===== src/rtl/pipe_stage_elastic.sv =====
// pipe_stage_elastic
// Reusable elastic pipeline register for the inter-stage boundaries
// (IF/ID, ID/EX, EX/MEM, MEM/WB). It carries a data field and a control
// field, with a valid/ready handshake on each side.
//
// Parameters:
//   DATA_W     payload width (instr, npc, aluout, ...)
//   CTRL_W     control width (rfWEN, dREN, dWEN, halt, ...)
//   SKID       0: one entry, combinational in_ready
//              1: main + skid entry, registered in_ready
//   CLEAR_DATA 1: flush zeroes data, 0: flush leaves data stale
//
// Ports:
//   CLK, RST              clock, synchronous active-high reset
//   flush                 squash every held entry
//   in_valid / in_ready   upstream handshake, in_data / in_ctrl payload
//   out_valid / out_ready downstream handshake, out_data / out_ctrl head entry
//   occupancy             entries held (0..2)
//   stall_cnt             saturating count of back-pressured cycles
//
// state    | meaning
// ST_EMPTY | nothing held, out_valid = 0
// ST_ONE   | head entry in main
// ST_TWO   | head in main, next entry in skid (SKID = 1 only)

module pipe_stage_elastic #(
    parameter int DATA_W     = 64,
    parameter int CTRL_W     = 8,
    parameter int SKID       = 0,
    parameter int CLEAR_DATA = 1
) (
    input  logic              CLK,
    input  logic              RST,
    input  logic              flush,
    input  logic              in_valid,
    output logic              in_ready,
    input  logic [DATA_W-1:0] in_data,
    input  logic [CTRL_W-1:0] in_ctrl,
    output logic              out_valid,
    input  logic              out_ready,
    output logic [DATA_W-1:0] out_data,
    output logic [CTRL_W-1:0] out_ctrl,
    output logic [1:0]        occupancy,
    output logic [15:0]       stall_cnt
);

    typedef enum logic [1:0] {
        ST_EMPTY = 2'd0,
        ST_ONE   = 2'd1,
        ST_TWO   = 2'd2
    } state_t;

    state_t              r_state;
    logic                r_in_ready;
    logic [DATA_W-1:0]   r_main_data;
    logic [CTRL_W-1:0]   r_main_ctrl;
    logic [DATA_W-1:0]   r_skid_data;
    logic [CTRL_W-1:0]   r_skid_ctrl;
    logic [15:0]         r_stall_cnt;

    logic   w_out_valid;
    logic   w_in_ready;
    logic   w_in_fire;
    logic   w_out_fire;
    state_t w_state_nxt;

    assign w_out_valid = (r_state != ST_EMPTY);
    // Without a skid entry, ready must look straight through to downstream
    // to keep full throughput; with one, it is taken from a flop.
    assign w_in_ready  = (SKID != 0) ? r_in_ready : (!w_out_valid || out_ready);
    assign w_in_fire   = in_valid && w_in_ready;
    assign w_out_fire  = w_out_valid && out_ready;

    always_comb begin
        w_state_nxt = r_state;
        if (flush) begin
            w_state_nxt = ST_EMPTY;
        end else begin
            case (r_state)
                ST_EMPTY: if (w_in_fire) w_state_nxt = ST_ONE;
                ST_ONE: begin
                    if (w_in_fire && !w_out_fire)
                        w_state_nxt = (SKID != 0) ? ST_TWO : ST_ONE;
                    else if (!w_in_fire && w_out_fire)
                        w_state_nxt = ST_EMPTY;
                end
                ST_TWO:   if (w_out_fire) w_state_nxt = ST_ONE;
                default:  w_state_nxt = ST_EMPTY;
            endcase
        end
    end

    always_ff @(posedge CLK) begin
        if (RST) begin
            r_state     <= ST_EMPTY;
            r_in_ready  <= 1'b1;
            r_main_data <= '0;
            r_main_ctrl <= '0;
            r_skid_data <= '0;
            r_skid_ctrl <= '0;
            r_stall_cnt <= '0;
        end else begin
            if (w_out_valid && !out_ready && (r_stall_cnt != 16'hFFFF))
                r_stall_cnt <= r_stall_cnt + 16'd1;

            r_state    <= w_state_nxt;
            r_in_ready <= (w_state_nxt != ST_TWO);

            if (flush) begin
                // An in_fire this cycle is dropped: upstream squashes it too.
                r_main_ctrl <= '0;
                r_skid_ctrl <= '0;
                if (CLEAR_DATA != 0) begin
                    r_main_data <= '0;
                    r_skid_data <= '0;
                end
            end else begin
                case (r_state)
                    ST_EMPTY: begin
                        if (w_in_fire) begin
                            r_main_data <= in_data;
                            r_main_ctrl <= in_ctrl;
                        end
                    end
                    ST_ONE: begin
                        if (w_in_fire && w_out_fire) begin
                            r_main_data <= in_data;
                            r_main_ctrl <= in_ctrl;
                        end else if (w_in_fire && (SKID != 0)) begin
                            r_skid_data <= in_data;
                            r_skid_ctrl <= in_ctrl;
                        end
                    end
                    ST_TWO: begin
                        if (w_out_fire) begin
                            r_main_data <= r_skid_data;
                            r_main_ctrl <= r_skid_ctrl;
                        end
                    end
                    default: ;
                endcase
            end
        end
    end

    assign in_ready  = w_in_ready;
    assign out_valid = w_out_valid;
    assign out_data  = r_main_data;
    // A bubble must never carry write enables downstream.
    assign out_ctrl  = w_out_valid ? r_main_ctrl : '0;
    assign occupancy = r_state;
    assign stall_cnt = r_stall_cnt;

endmodule


===== config.mk =====
export PLATFORM = ihp-sg13g2
export DESIGN_NAME = pipe_stage_elastic
export DESIGN_NICKNAME = d
export VERILOG_FILES = /design/src/rtl/pipe_stage_elastic.sv
export SDC_FILE = /design/constraint.sdc
export NUM_CORES = 1
export LEC_CHECK = 0
export BUFFER_PORTS_ARGS = -buffer_cell sg13g2_buf_1
export CORE_ASPECT_RATIO = 1.75
export CORE_MARGIN = 24
export CORE_UTILIZATION = 28
export CTS_CLUSTER_DIAMETER = 200
export DETAILED_ROUTE_END_ITERATION = 10
export PLACE_DENSITY = 0.55
export SLEW_MARGIN = 20
export SYNTH_ARGS = -nofsm -noshare
export SYNTH_HDL_FRONTEND = slang
export SYNTH_SLANG_ARGS = --single-unit

===== constraint.sdc =====
create_clock -name CLK -period 2.7 [get_ports CLK]
set_clock_uncertainty 0.1 [all_clocks]
set_input_delay 0.54 -clock CLK [delete_from_list [all_inputs] [get_ports CLK]]
set_output_delay 0.54 -clock CLK [all_outputs]
set_load 0.005 [all_outputs]

==> run summary, run 1 <==
worst-margin pin slew: 444 ps
period utilization: 60.5%
utilization after layout: 39.2%
drt pass-1 iters: 4
Leak Pwr: 994 nW
f_max: 612 MHz
synth unique cells: 25
Metal3 WL: 8110 um
sum of negative setup slack: 0 ps
Post-CTS Resized: 0
setup repair bufs after CTS: 0
CP Launch Point: occupancy[0]$_SDFFE_PP0P_
via count: 3,646
Detailed Route Iter0 Violations: 177
Max Cap Violations: 0
Starting Density: 28.7%
Vias/cell: 5.06
Reg power frac: 55.7%
initial antenna violation count: 0
gr usage total: 5.90%
Crit Path Class: reg -> reg
first-pass GRT wire length: 28,400 um
endpoint class of the critical path: flop
row cnt: 55
I/O Buffers: 167
FF-to-FF End: out_data[28]$_SDFFE_PP0P_
critical path fanouts, max: 8
fin crit period: 1630 ps
HPWL Detailed: 16,000 um
unrepaired setup endpoints after global routing: no
Placement Cell Area: 9120 sq um
number of diodes: 0
Chip Width: 170 um
CTS H-tree depth: 4
P_int: 2.77 mW
max-fanout violation count: 1
sequential area share after synthesis: 60.2%
total gr overflow: 0
status: complete, but fails checks
Critical Path Source Type: flop
TritonCTS clock tree: built
failing checks: fanout limit
Comb power frac: 4.3%
Core ar.: 25,200 sq um
VDD IR max: 5.15 mV
Slew Limit Headroom: 82.3%
wire length on Metal2: 10,500 um
Root Buffer: buf_8
Sw Ratio: 15.9%
Final Hold Fails: 0
clock-pin slew on the worst setup and hold paths: 30 ps
vias in the first global route: 3,720
largest net degree at the start of global routing: 17
clk buf depth: 2
Metal4 wire len: 268 um
fin. max-slew vios: 0
Final GP Congestion: 0.603
mapped cell area: 7250 sq um
Yosys Warn Count: 1
WHS: 195 ps
Layout area overhead: 36.7%
post-DR wirelength/cell: 26.2 um
Critical Path End: out_data[28]$_SDFFE_PP0P_
Final Instance Area: 9910 sq um
Hold Path Class: reg -> reg
TAP cells: 0
nets: 793
r2r worst-path depth: 8
Seq cells post-synth: 89
Antenna Nets Post-Route: 0
CTS Buf Count: 17
synthesized area per cell: 16.7 sq um
RR Startpoint: occupancy[0]$_SDFFE_PP0P_
Setup Viol. Count Final: 0
worst-skew pair later-pin latency: 310 ps
Clk pwr share: 40.0%
clk sinks: 89
critical path required time: 2750 ps
final WL: 18,900 um
switching power: 525 uW
die height: 261 um
Arr. time, crit path: 1690 ps
die area: 44,200 sq um
CTS Hold Buffers Added: 0
# DRC: 0
cells after synthesis: 434
flop2flop setup slack: 1070 ps
layout cell share with drive strength beyond 1: 2.91%
# IOs: 169
pwr/cell area: 333 nW/um^2
-- worst min path at each step --
stage,startpoint,to,depth (start not counted)
2_1_floorplan,r_main_ctrl[0]$_SDFFE_PP0P_,r_main_ctrl[0]$_SDFFE_PP0P_,2
3_3_place_gp,out_data[61]$_SDFFE_PP0P_,out_data[61]$_SDFFE_PP0P_,2
3_5_place_dp,out_data[31]$_SDFFE_PP0P_,out_data[31]$_SDFFE_PP0P_,2
4_1_cts,out_data[31]$_SDFFE_PP0P_,out_data[31]$_SDFFE_PP0P_,2
5_1_grt,in_data[40],out_data[40]$_SDFFE_PP0P_,3
6_report,out_data[31]$_SDFFE_PP0P_,out_data[31]$_SDFFE_PP0P_,2
-- per-layer routing --
layer   track usage (%)  share of wire, %  up-vias
Metal1                -                 -     1977
Metal3             8.56                43       53
Metal5                0                 0        -
Metal2             15.7                56     1616
Metal4                0               1.4        0
-- area by class of cell --
| class | count | area, sq um |
|---|---|---|
| inverter | 8 | 43.5 |
| multi-input combinational | 305 | 2570 |
| tie | 90 | 653 |
| clock inverter | 7 | 38.1 |
| timing repair buffer | 205 | 1490 |
| clock buffer | 17 | 749 |
| fill | 1630 | 15300 |
| sequential | 89 | 4360 |
-- metrics by stage --
| stage | instances | setup WS, ps | total power [mW] |
|---|---|---|---|
| after detailed placement | 697 | 762 | 2.00 |
| after floorplan | 522 | 1250 | 1.92 |
| after CTS | 721 | 1020 | 3.34 |
| after global routing | 721 | 750 | 3.43 |
| final | 721 | 1070 | 3.30 |
| after global placement | 697 | 837 | 2.00 |
-- critical path, cell delays in order, from the launching register on --
cell,delay (ps)
dfrbpq_1,230
nor2b_2,180
inv_1,120
nand2_1,160
buf_2,140
buf_1,160
buf_1,200
nand2_1,90
a21oi_1,90
-- cells in the mapped netlist --
cell type	n	share of area, %
nand2_1	155	16
buf_2	9	1.1
nand3_1	3	0.38
o21ai_1	7	0.88
or2_1	2	0.25
inv_1	8	0.60
buf_4	2	0.40
mux2_1	6	1.5
and2_1	9	1.1
nor4_1	5	0.75
nand3b_1	1	0.18
nor2b_1	5	0.63
and4_1	2	0.40
buf_1	18	1.8
nor3_2	1	0.23
tiehi	1	0.10
or3_1	2	0.35
tielo	1	0.10
nor3_1	11	1.4
nand4_1	4	0.60
dlygate4sd1_1	1	0.20
nor2_1	9	0.90
dfrbpq_1	89	60
nor2b_2	1	0.18
a21oi_1	82	10
-- sequential cells by signal, indices dropped and copies added (netlist names) --
| name | cells |
|---|---|
| r_main_ctrl | 8 |
| out_data | 64 |
| occupancy | 1 |
| stall_cnt | 16 |
-- power by group through the flow --
stage,logic (mW),registers (mW),clock network [mW]
2_1_floorplan,0.0731,1.85,0
3_3_place_gp,0.142,1.85,0
3_5_place_dp,0.144,1.85,0
4_1_cts,0.145,1.84,1.35
5_1_grt,0.167,1.84,1.43
6_report,0.143,1.84,1.32
-- cell usage in the layout, fill, tap and decap left out, types with 7 or more instances in the layout --
| cell type | synthesis | routed |
|---|---|---|
| buf_16 | 0 | 16 |
| a21oi_1 | 82 | 82 |
| inv_1 | 8 | 15 |
| o21ai_1 | 7 | 7 |
| tiehi | 1 | 89 |
| nor3_1 | 11 | 11 |
| dfrbpq_1 | 89 | 89 |
| and2_1 | 9 | 9 |
| nor2_1 | 9 | 9 |
| nand2_1 | 155 | 155 |
| buf_1 | 18 | 203 |
-- kinds of logic after synthesis --
family / Yosys count / synth area share, %
and+or+nand+nor: 210 / 22.9
AOI/OAI and AO/OA: 89 / 11.1
DFF: 89 / 60.2
buffers and inverters: 38 / 4.13
muxes: 6 / 1.50
other: 2 / 0.200
(Power assumes the default switching activity.)
==> inputs of run 2 (changes only) <==
--- a/config.mk
+++ b/config.mk
@@ -5,13 +5,14 @@
 export SDC_FILE = /design/constraint.sdc
 export NUM_CORES = 1
 export LEC_CHECK = 0
+export ABC_AREA = 1
 export BUFFER_PORTS_ARGS = -buffer_cell sg13g2_buf_1
 export CORE_ASPECT_RATIO = 1.75
 export CORE_MARGIN = 24
 export CORE_UTILIZATION = 28
 export CTS_CLUSTER_DIAMETER = 200
 export DETAILED_ROUTE_END_ITERATION = 10
-export PLACE_DENSITY = 0.55
+export PLACE_DENSITY = 0.57
 export SLEW_MARGIN = 20
 export SYNTH_ARGS = -nofsm -noshare
 export SYNTH_HDL_FRONTEND = slang
==> constraint.sdc (replaced) <==
create_clock -name CLK -period 1.4 [get_ports CLK]
set_clock_uncertainty 0.1 [all_clocks]
set_input_delay 0.28 -clock CLK [delete_from_list [all_inputs] [get_ports CLK]]
set_output_delay 0.28 -clock CLK [all_outputs]
set_load 0.005 [all_outputs]
==> run 2 against run 1 <==
Effect of this change: the flow finishes with violations (fanout limit, setup timing); total power is 98% higher; worst setup slack worse by 1200 ps; via count is 0.85% higher; register-to-register slack worse by 1200 ps; critical endpoint is now stall_cnt[0]$_SDFFE_PP0P_; synthesized cell count is 4.8% higher; highest routed layer is now Metal5; final area is 5.6% higher; count of clock-buffer cells in the layout is 8 higher; combinational power is 130% higher; first-iteration DRC count is 27% lower.
==> run summary, run 2 <==
status: complete, but fails checks (unchanged)
failing checks: fanout limit, setup timing (was fanout limit)
f_max: 634 MHz (was 612 MHz)
Chip Width: 171 um (was 170 um)
number of diodes: 0 (unchanged)
HPWL Detailed: 15,100 um (was 16,000 um)
WHS: 83.9 ps (was 195 ps)
I/O Buffers: 167 (unchanged)
HP Start: in_data[30] (was out_data[31]$_SDFFE_PP0P_)
die area: 44,800 sq um (was 44,200 sq um)
final WL: 18,400 um (was 18,900 um)
utilization after layout: 40.4% (was 39.2%)
fin crit period: 1580 ps (was 1630 ps)
Hold Path Class: in -> reg (was reg -> reg)
worst-skew pair later-pin latency: 290 ps (was 310 ps)
XOR/XNOR Fraction of Synth Area: 1.18% (was 0%)
max reg flops: 64 (unchanged)
Placement Cell Area: 9510 sq um (was 9120 sq um)
CTS H-tree depth: 4 (unchanged)
fin worst setup slack: -178 ps (was 1070 ps)
vias in the first global route: 3,859 (was 3,720)
main combinational cell family by area after synthesis: compound AO/OA/AOI/OAI gates (was simple AND/OR/NAND/NOR gates)
unrepaired setup endpoints after global routing: yes (was no)
clk buf depth: 2 (unchanged)
cells after synthesis: 455 (was 434)
Final Instance Area: 10,500 sq um (was 9910 sq um)
multiplexer share of the synthesized area: 0% (was 1.50%)
TAP cells: 0 (unchanged)
r2r worst-path depth: 12 (was 8)
most frequent cells in the layout: buf_1 (231), inv_1 (97), tiehi (89) (was buf_1 (203), nand2_1 (155), dfrbpq_1 (89), tiehi (89), a21oi_1 (82))
pwr/cell area: 626 nW/um^2 (was 333 nW/um^2)
synthesized area per cell: 16.2 sq um (was 16.7 sq um)
commonest non-fill, non-tap cell in the layout: buf_1 (unchanged)
Setup Viol. Count Final: 16 (was 0)
Slew Limit Headroom: 93.0% (was 82.3%)
synth unique cells: 25 (unchanged)
first-pass GRT wire length: 27,200 um (was 28,400 um)
endpoint class of the critical path: flop (unchanged)
area share of the largest cell type after synthesis: 59.1% (was 60.2%)
fin. max-slew vios: 0 (unchanged)
worst-margin pin slew: 175 ps (was 444 ps)
Core ar.: 25,900 sq um (was 25,200 sq um)
ys flop type: dfrbpq_1 (unchanged)
Crit Path Class: reg -> reg (unchanged)
via count: 3,677 (was 3,646)
simple-gate share of the synthesized area: 9.10% (was 22.9%)
critical path required time: 1470 ps (was 2750 ps)
Critical Path Source Type: flop (unchanged)
CTS Hold Buffers Added: 0 (unchanged)
Antenna Nets Post-Route: 0 (unchanged)
total gr overflow: 0 (unchanged)
Yosys Warn Count: 1 (unchanged)
hold path depth: 3 (was 2)
Starting Density: 28.5% (was 28.7%)
post-DR wirelength/cell: 23.2 um (was 26.2 um)
die height: 263 um (was 261 um)
commonest cells in the synthesized netlist: inv_1 (90), dfrbpq_1 (89), a21oi_1 (82), o21ai_1 (73), nand2_1 (28) (was nand2_1 (155), dfrbpq_1 (89), a21oi_1 (82), buf_1 (18), nor3_1 (11))
Layout area overhead: 41.9% (was 36.7%)
sum of negative setup slack: -2510 ps (was 0 ps)
Seq cells post-synth: 89 (unchanged)
Leak Pwr: 999 nW (was 994 nW)
row cnt: 56 (was 55)
Compound-Gate Fraction of Synth Area: 19.3% (was 11.1%)
FF-to-FF End: stall_cnt[0]$_SDFFE_PP0P_ (was out_data[28]$_SDFFE_PP0P_)
nets: 854 (was 793)
Final Hold Fails: 0 (unchanged)
synth top area cells: dfrbpq_1 (59%), a21oi_1 (10%), o21ai_1 (9.0%), inv_1 (6.6%), nand2_1 (2.8%) (was dfrbpq_1 (60%), nand2_1 (16%), a21oi_1 (10%), buf_1 (1.8%), mux2_1 (1.5%))
mapped cell area: 7370 sq um (was 7250 sq um)
largest net degree at the start of global routing: 17 (unchanged)
CTS Buf Count: 17 (unchanged)
sequential area share after synthesis: 59.1% (was 60.2%)
RR Startpoint: stall_cnt[1]$_SDFFE_PP0P_ (was occupancy[0]$_SDFFE_PP0P_)
critical path fanouts, max: 8 (unchanged)
layout cell share with drive strength beyond 1: 8.23% (was 2.91%)
clk sinks: 89 (unchanged)
max-fanout violation count: 1 (unchanged)
TritonCTS clock tree: built (unchanged)
most instantiated library cell after synthesis: inv_1 (was nand2_1)
Vias/cell: 4.65 (was 5.06)
Arr. time, crit path: 1650 ps (was 1690 ps)
initial antenna violation count: 0 (unchanged)
drt pass-1 iters: 4 (unchanged)
# DRC: 0 (unchanged)
Root Buffer: buf_8 (unchanged)
VDD IR max: 8.66 mV (was 5.15 mV)
# IOs: 169 (unchanged)
flop2flop setup slack: -180 ps (was 1070 ps)
clock-pin slew on the worst setup and hold paths: 30 ps (about the same)
post-synth top area cell: dfrbpq_1 (unchanged)
Hold Path Sink: out_data[30]$_SDFFE_PP0P_ (was out_data[31]$_SDFFE_PP0P_)
gr usage total: 5.63% (was 5.90%)
Detailed Route Iter0 Violations: 130 (was 177)
Max Cap Violations: 0 (unchanged)
period utilization: 113% (was 60.5%)
Final GP Congestion: 0.561 (was 0.603)
[run 2: final cells by class]
class,count,area (sq um)
inverter,94,526
fill,1699,15400
sequential,89,4370
clock inverter,7,38.1
timing repair buffer,246,1870
multi-input combinational,239,2200
tie,90,653
clock buffer,25,807
[run 2: what timing repair did]
item / 4_1_cts / 5_1_grt
pin swaps: 0 / 2
gates resized for setup: 3 / 9
endpoints found under the setup margin: 16 / 24
setup buffers: 7 / 3
cloned: 0 / 0
[run 2: how the worst max path moves through the flow]
stage                     cells after the start  slack [ps]                       from                          to
after detailed placement                     11        -170  stall_cnt[1]$_SDFFE_PP0P_  stall_cnt[11]$_SDFFE_PP0P_
after global routing                         12        -330  stall_cnt[1]$_SDFFE_PP0P_   stall_cnt[0]$_SDFFE_PP0P_
final                                        12        -180  stall_cnt[1]$_SDFFE_PP0P_   stall_cnt[0]$_SDFFE_PP0P_
after global placement                       12        -100  stall_cnt[1]$_SDFFE_PP0P_   stall_cnt[0]$_SDFFE_PP0P_
after floorplan                              12        -180  stall_cnt[0]$_SDFFE_PP0P_   stall_cnt[9]$_SDFFE_PP0P_
after CTS                                    12        -190  stall_cnt[1]$_SDFFE_PP0P_   stall_cnt[2]$_SDFFE_PP0P_
[run 2: metal layers]
metal | global-route usage [%] | vias up | wire length, um
Metal2 | 15.0 | 1569 | 10700
Metal1 | - | 2089 | -
Metal3 | 8.24 | 17 | 7610
Metal5 | 0 | - | 11
Metal4 | 0 | 2 | 52
[run 2: stage by stage]
stage          instances  power (mW)  setup WS (ps)
5_1_grt              790        6.78           -333
2_1_floorplan        543        3.78           -183
4_1_cts              787        6.63           -193
3_5_place_dp         748        3.95           -175
3_3_place_gp         748        3.95          -96.9
6_report             790        6.54           -178
[run 2: cell families (layout without fill, tap and decap cells)]
logic type | count (synthesis) | after routing
DFF | 89 | 89
xor gates and xnor gates | 6 | 6
buffers and inverters | 125 | 372
and+or+nand+nor | 77 | 77
other | 2 | 90
AOI/OAI and AO/OA | 156 | 156
[run 2: report_power, final]
part | switching, mW | internal [mW]
clock network | 0.841 | 1.79
logic | 0.206 | 0.126
registers | 0.0279 | 3.56
[run 2: worst max-delay path, cell delays in order, from the launching register on]
cell and delay [ps]:
dfrbpq_2 190, nand2_2 60, nor3_2 90, nand4_1 180
nor3_2 120, nand4_1 170, nor3_2 110, nand3_1 90
buf_4 110, buf_4 80, nand3_1 50, nand2_1 60
nor2_1 50
==> inputs of run 3 (changes only) <==
--- a/config.mk
+++ b/config.mk
@@ -5,7 +5,7 @@
 export SDC_FILE = /design/constraint.sdc
 export NUM_CORES = 1
 export LEC_CHECK = 0
-export ABC_AREA = 1
+export ABC_AREA = 0
 export BUFFER_PORTS_ARGS = -buffer_cell sg13g2_buf_1
 export CORE_ASPECT_RATIO = 1.75
 export CORE_MARGIN = 24
==> run 3 against run 2 <==
Effect of this change: the run ends with fanout limit unresolved; final cell count fell by 6.2%; sequential share of layout area rose by 0.82 points; worst setup slack improved by 240 ps; sequential cell count is the same; sequential power fell by 1%; die area decreased by 1.3%; critical path type is now reg -> out; via count down 0.19%; first-iteration DRC count rose by 14%; routed wire length is 3.2% higher; combinational power shrank 4%; critical endpoint is now in_ready; global-route usage grew 0.16 points; critical path depth down 7; largest power group unchanged.
==> run summary, run 3 (same netlist as run 1, synthesis figures left out) <==
critical path fanouts, max: 7 (was 8)
I/O Buffers: 167 (unchanged)
fin. max-slew vios: 0 (unchanged)
flop2flop setup slack: 120 ps (was -180 ps)
Layout area overhead: 41.3% (was 41.9%)
critical path required time: 1020 ps (was 1470 ps)
post-DR wirelength/cell: 25.6 um (was 23.2 um)
Critical Path Source Type: flop (unchanged)
Final Hold Fails: 0 (unchanged)
nets: 813 (was 854)
# IOs: 169 (unchanged)
Arr. time, crit path: 950 ps (was 1650 ps)
gr usage total: 5.79% (was 5.63%)
failing checks: fanout limit (was fanout limit, setup timing)
layout cell share with drive strength beyond 1: 6.21% (was 8.23%)
TAP cells: 0 (unchanged)
Reg power frac: 55.4% (was 54.8%)
# DRC: 0 (unchanged)
fin crit period: 1330 ps (was 1580 ps)
f_max: 749 MHz (was 634 MHz)
Sw Ratio: 15.9% (was 16.4%)
unrepaired setup endpoints after global routing: no (was yes)
HP Start: in_ctrl[1] (was in_data[30])
FF-to-FF End: stall_cnt[10]$_SDFFE_PP0P_ (was stall_cnt[0]$_SDFFE_PP0P_)
clk sinks: 89 (unchanged)
first-pass GRT wire length: 28,300 um (was 27,200 um)
vias in the first global route: 3,981 (was 3,859)
largest net degree at the start of global routing: 17 (unchanged)
most frequent cells in the layout: buf_1 (200), nand2_1 (155), dfrbpq_1 (89), tiehi (89), a21oi_1 (82) (was buf_1 (231), inv_1 (97), tiehi (89))
setup repair bufs after CTS: 0 (was 7)
RR Startpoint: stall_cnt[1]$_SDFFE_PP0P_ (unchanged)
Crit Path Class: reg -> out (was reg -> reg)
max reg flops: 64 (unchanged)
Slew Limit Headroom: 90.1% (was 93.0%)
Max Cap Violations: 0 (unchanged)
Hold Path Class: in -> reg (unchanged)
Core ar.: 25,200 sq um (was 25,900 sq um)
Vias/cell: 4.95 (was 4.65)
Chip Width: 170 um (was 171 um)
die area: 44,200 sq um (was 44,800 sq um)
initial antenna violation count: 0 (unchanged)
Antenna Nets Post-Route: 0 (unchanged)
Root Buffer: buf_8 (unchanged)
Detailed Route Iter0 Violations: 148 (was 130)
Setup Viol. Count Final: 0 (was 16)
status: complete, but fails checks (unchanged)
clock-pin slew on the worst setup and hold paths: 30 ps (about the same)
VDD IR max: 12.5 mV (was 8.66 mV)
Final GP Congestion: 0.598 (was 0.561)
pwr/cell area: 624 nW/um^2 (was 626 nW/um^2)
final WL: 18,900 um (was 18,400 um)
Comb power frac: 5.0% (was 5.1%)
endpoint class of the critical path: primary output (was flop)
sum of negative setup slack: 0 ps (was -2510 ps)
P_int: 5.37 mW (was 5.47 mW)
drt pass-1 iters: 4 (unchanged)
CTS Buf Count: 17 (unchanged)
number of diodes: 0 (unchanged)
max-fanout violation count: 1 (unchanged)
worst-margin pin slew: 249 ps (was 175 ps)
via count: 3,670 (was 3,677)
worst-skew pair later-pin latency: 290 ps (about the same)
HPWL Detailed: 16,000 um (was 15,100 um)
commonest non-fill, non-tap cell in the layout: buf_1 (unchanged)
WHS: 51.0 ps (was 83.9 ps)
hold path depth: 3 (unchanged)
Hold Path Sink: r_main_ctrl[1]$_SDFFE_PP0P_ (was out_data[30]$_SDFFE_PP0P_)
total gr overflow: 0 (unchanged)
utilization after layout: 40.6% (was 40.4%)
switching power: 1.02 mW (was 1.07 mW)
CTS H-tree depth: 4 (unchanged)
Starting Density: 28.7% (was 28.5%)
Clk pwr share: 39.6% (was 40.2%)
period utilization: 95.3% (was 113%)
total power: 6.39 mW (was 6.54 mW)
row cnt: 55 (was 56)
r2r worst-path depth: 4 (was 12)
die height: 261 um (was 263 um)
TritonCTS clock tree: built (unchanged)
clk buf depth: 2 (unchanged)
Leak Pwr: 978 nW (was 999 nW)
-- run 3: per-stage QoR --
step | std cells | worst slack (ps) | instance area (sq um)
floorplan | 522 | 189 | 7890
global placement | 716 | 125 | 9410
detailed placement | 717 | -9.88 | 9420
CTS | 741 | 13.1 | 10200
global route | 741 | 5.59 | 10200
finish | 741 | 65.7 | 10200
-- run 3: power groups by stage --
| stage | registers [mW] | clock network, mW | logic (mW) |
|---|---|---|---|
| floorplan | 3.57 | 0 | 0.141 |
| global placement | 3.57 | 0 | 0.313 |
| detailed placement | 3.57 | 0 | 0.318 |
| CTS | 3.54 | 2.60 | 0.320 |
| global route | 3.54 | 2.71 | 0.364 |
| finish | 3.54 | 2.53 | 0.318 |
-- run 3: worst max-delay path: stages (launching register included) --
cell      delay, ps
dfrbpq_1        190
nor2b_2         130
inv_2            60
buf_8            90
buf_2           100
buf_1            90
-- run 3: what timing repair did --
action / CTS / global route
gates resized for setup: 3 / 4
setup endpoints to repair: 8 / 8
hold buffers: 0 / 0
-- run 3: worst max path at each step --
stage	from	to	slack, ps	depth (start not counted)
2_1_floorplan	stall_cnt[0]$_SDFFE_PP0P_	stall_cnt[10]$_SDFFE_PP0P_	190	5
3_3_place_gp	out_ready	stall_cnt[5]$_SDFFE_PP0P_	130	7
3_5_place_dp	RST	out_data[60]$_SDFFE_PP0P_	-10	6
4_1_cts	occupancy[0]$_SDFFE_PP0P_	in_ready	10	5
5_1_grt	occupancy[0]$_SDFFE_PP0P_	out_ctrl[3]	6	4
6_report	occupancy[0]$_SDFFE_PP0P_	in_ready	70	5
-- run 3: area by class of cell --
cell class / count / area [sq um]
multi-input cells: 305 / 2580
clock inverters: 7 / 38.1
flip-flops and latches: 89 / 4360
clock buffers: 17 / 749
tie cells: 90 / 653
inverters: 8 / 45.4
repair buffers: 225 / 1810
fillers: 1610 / 15000
-- run 3: routing by layer --
metal / vias up / global-route usage (%) / share of wire [%] / wire (um)
Metal4: 2 / 0 / 0.52 / 98
Metal2: 1626 / 14.2 / 53 / 10000
Metal3: 25 / 9.39 / 47 / 8830
Metal1: 2017 / - / - / -
Metal5: - / 0 / 0.021 / 4
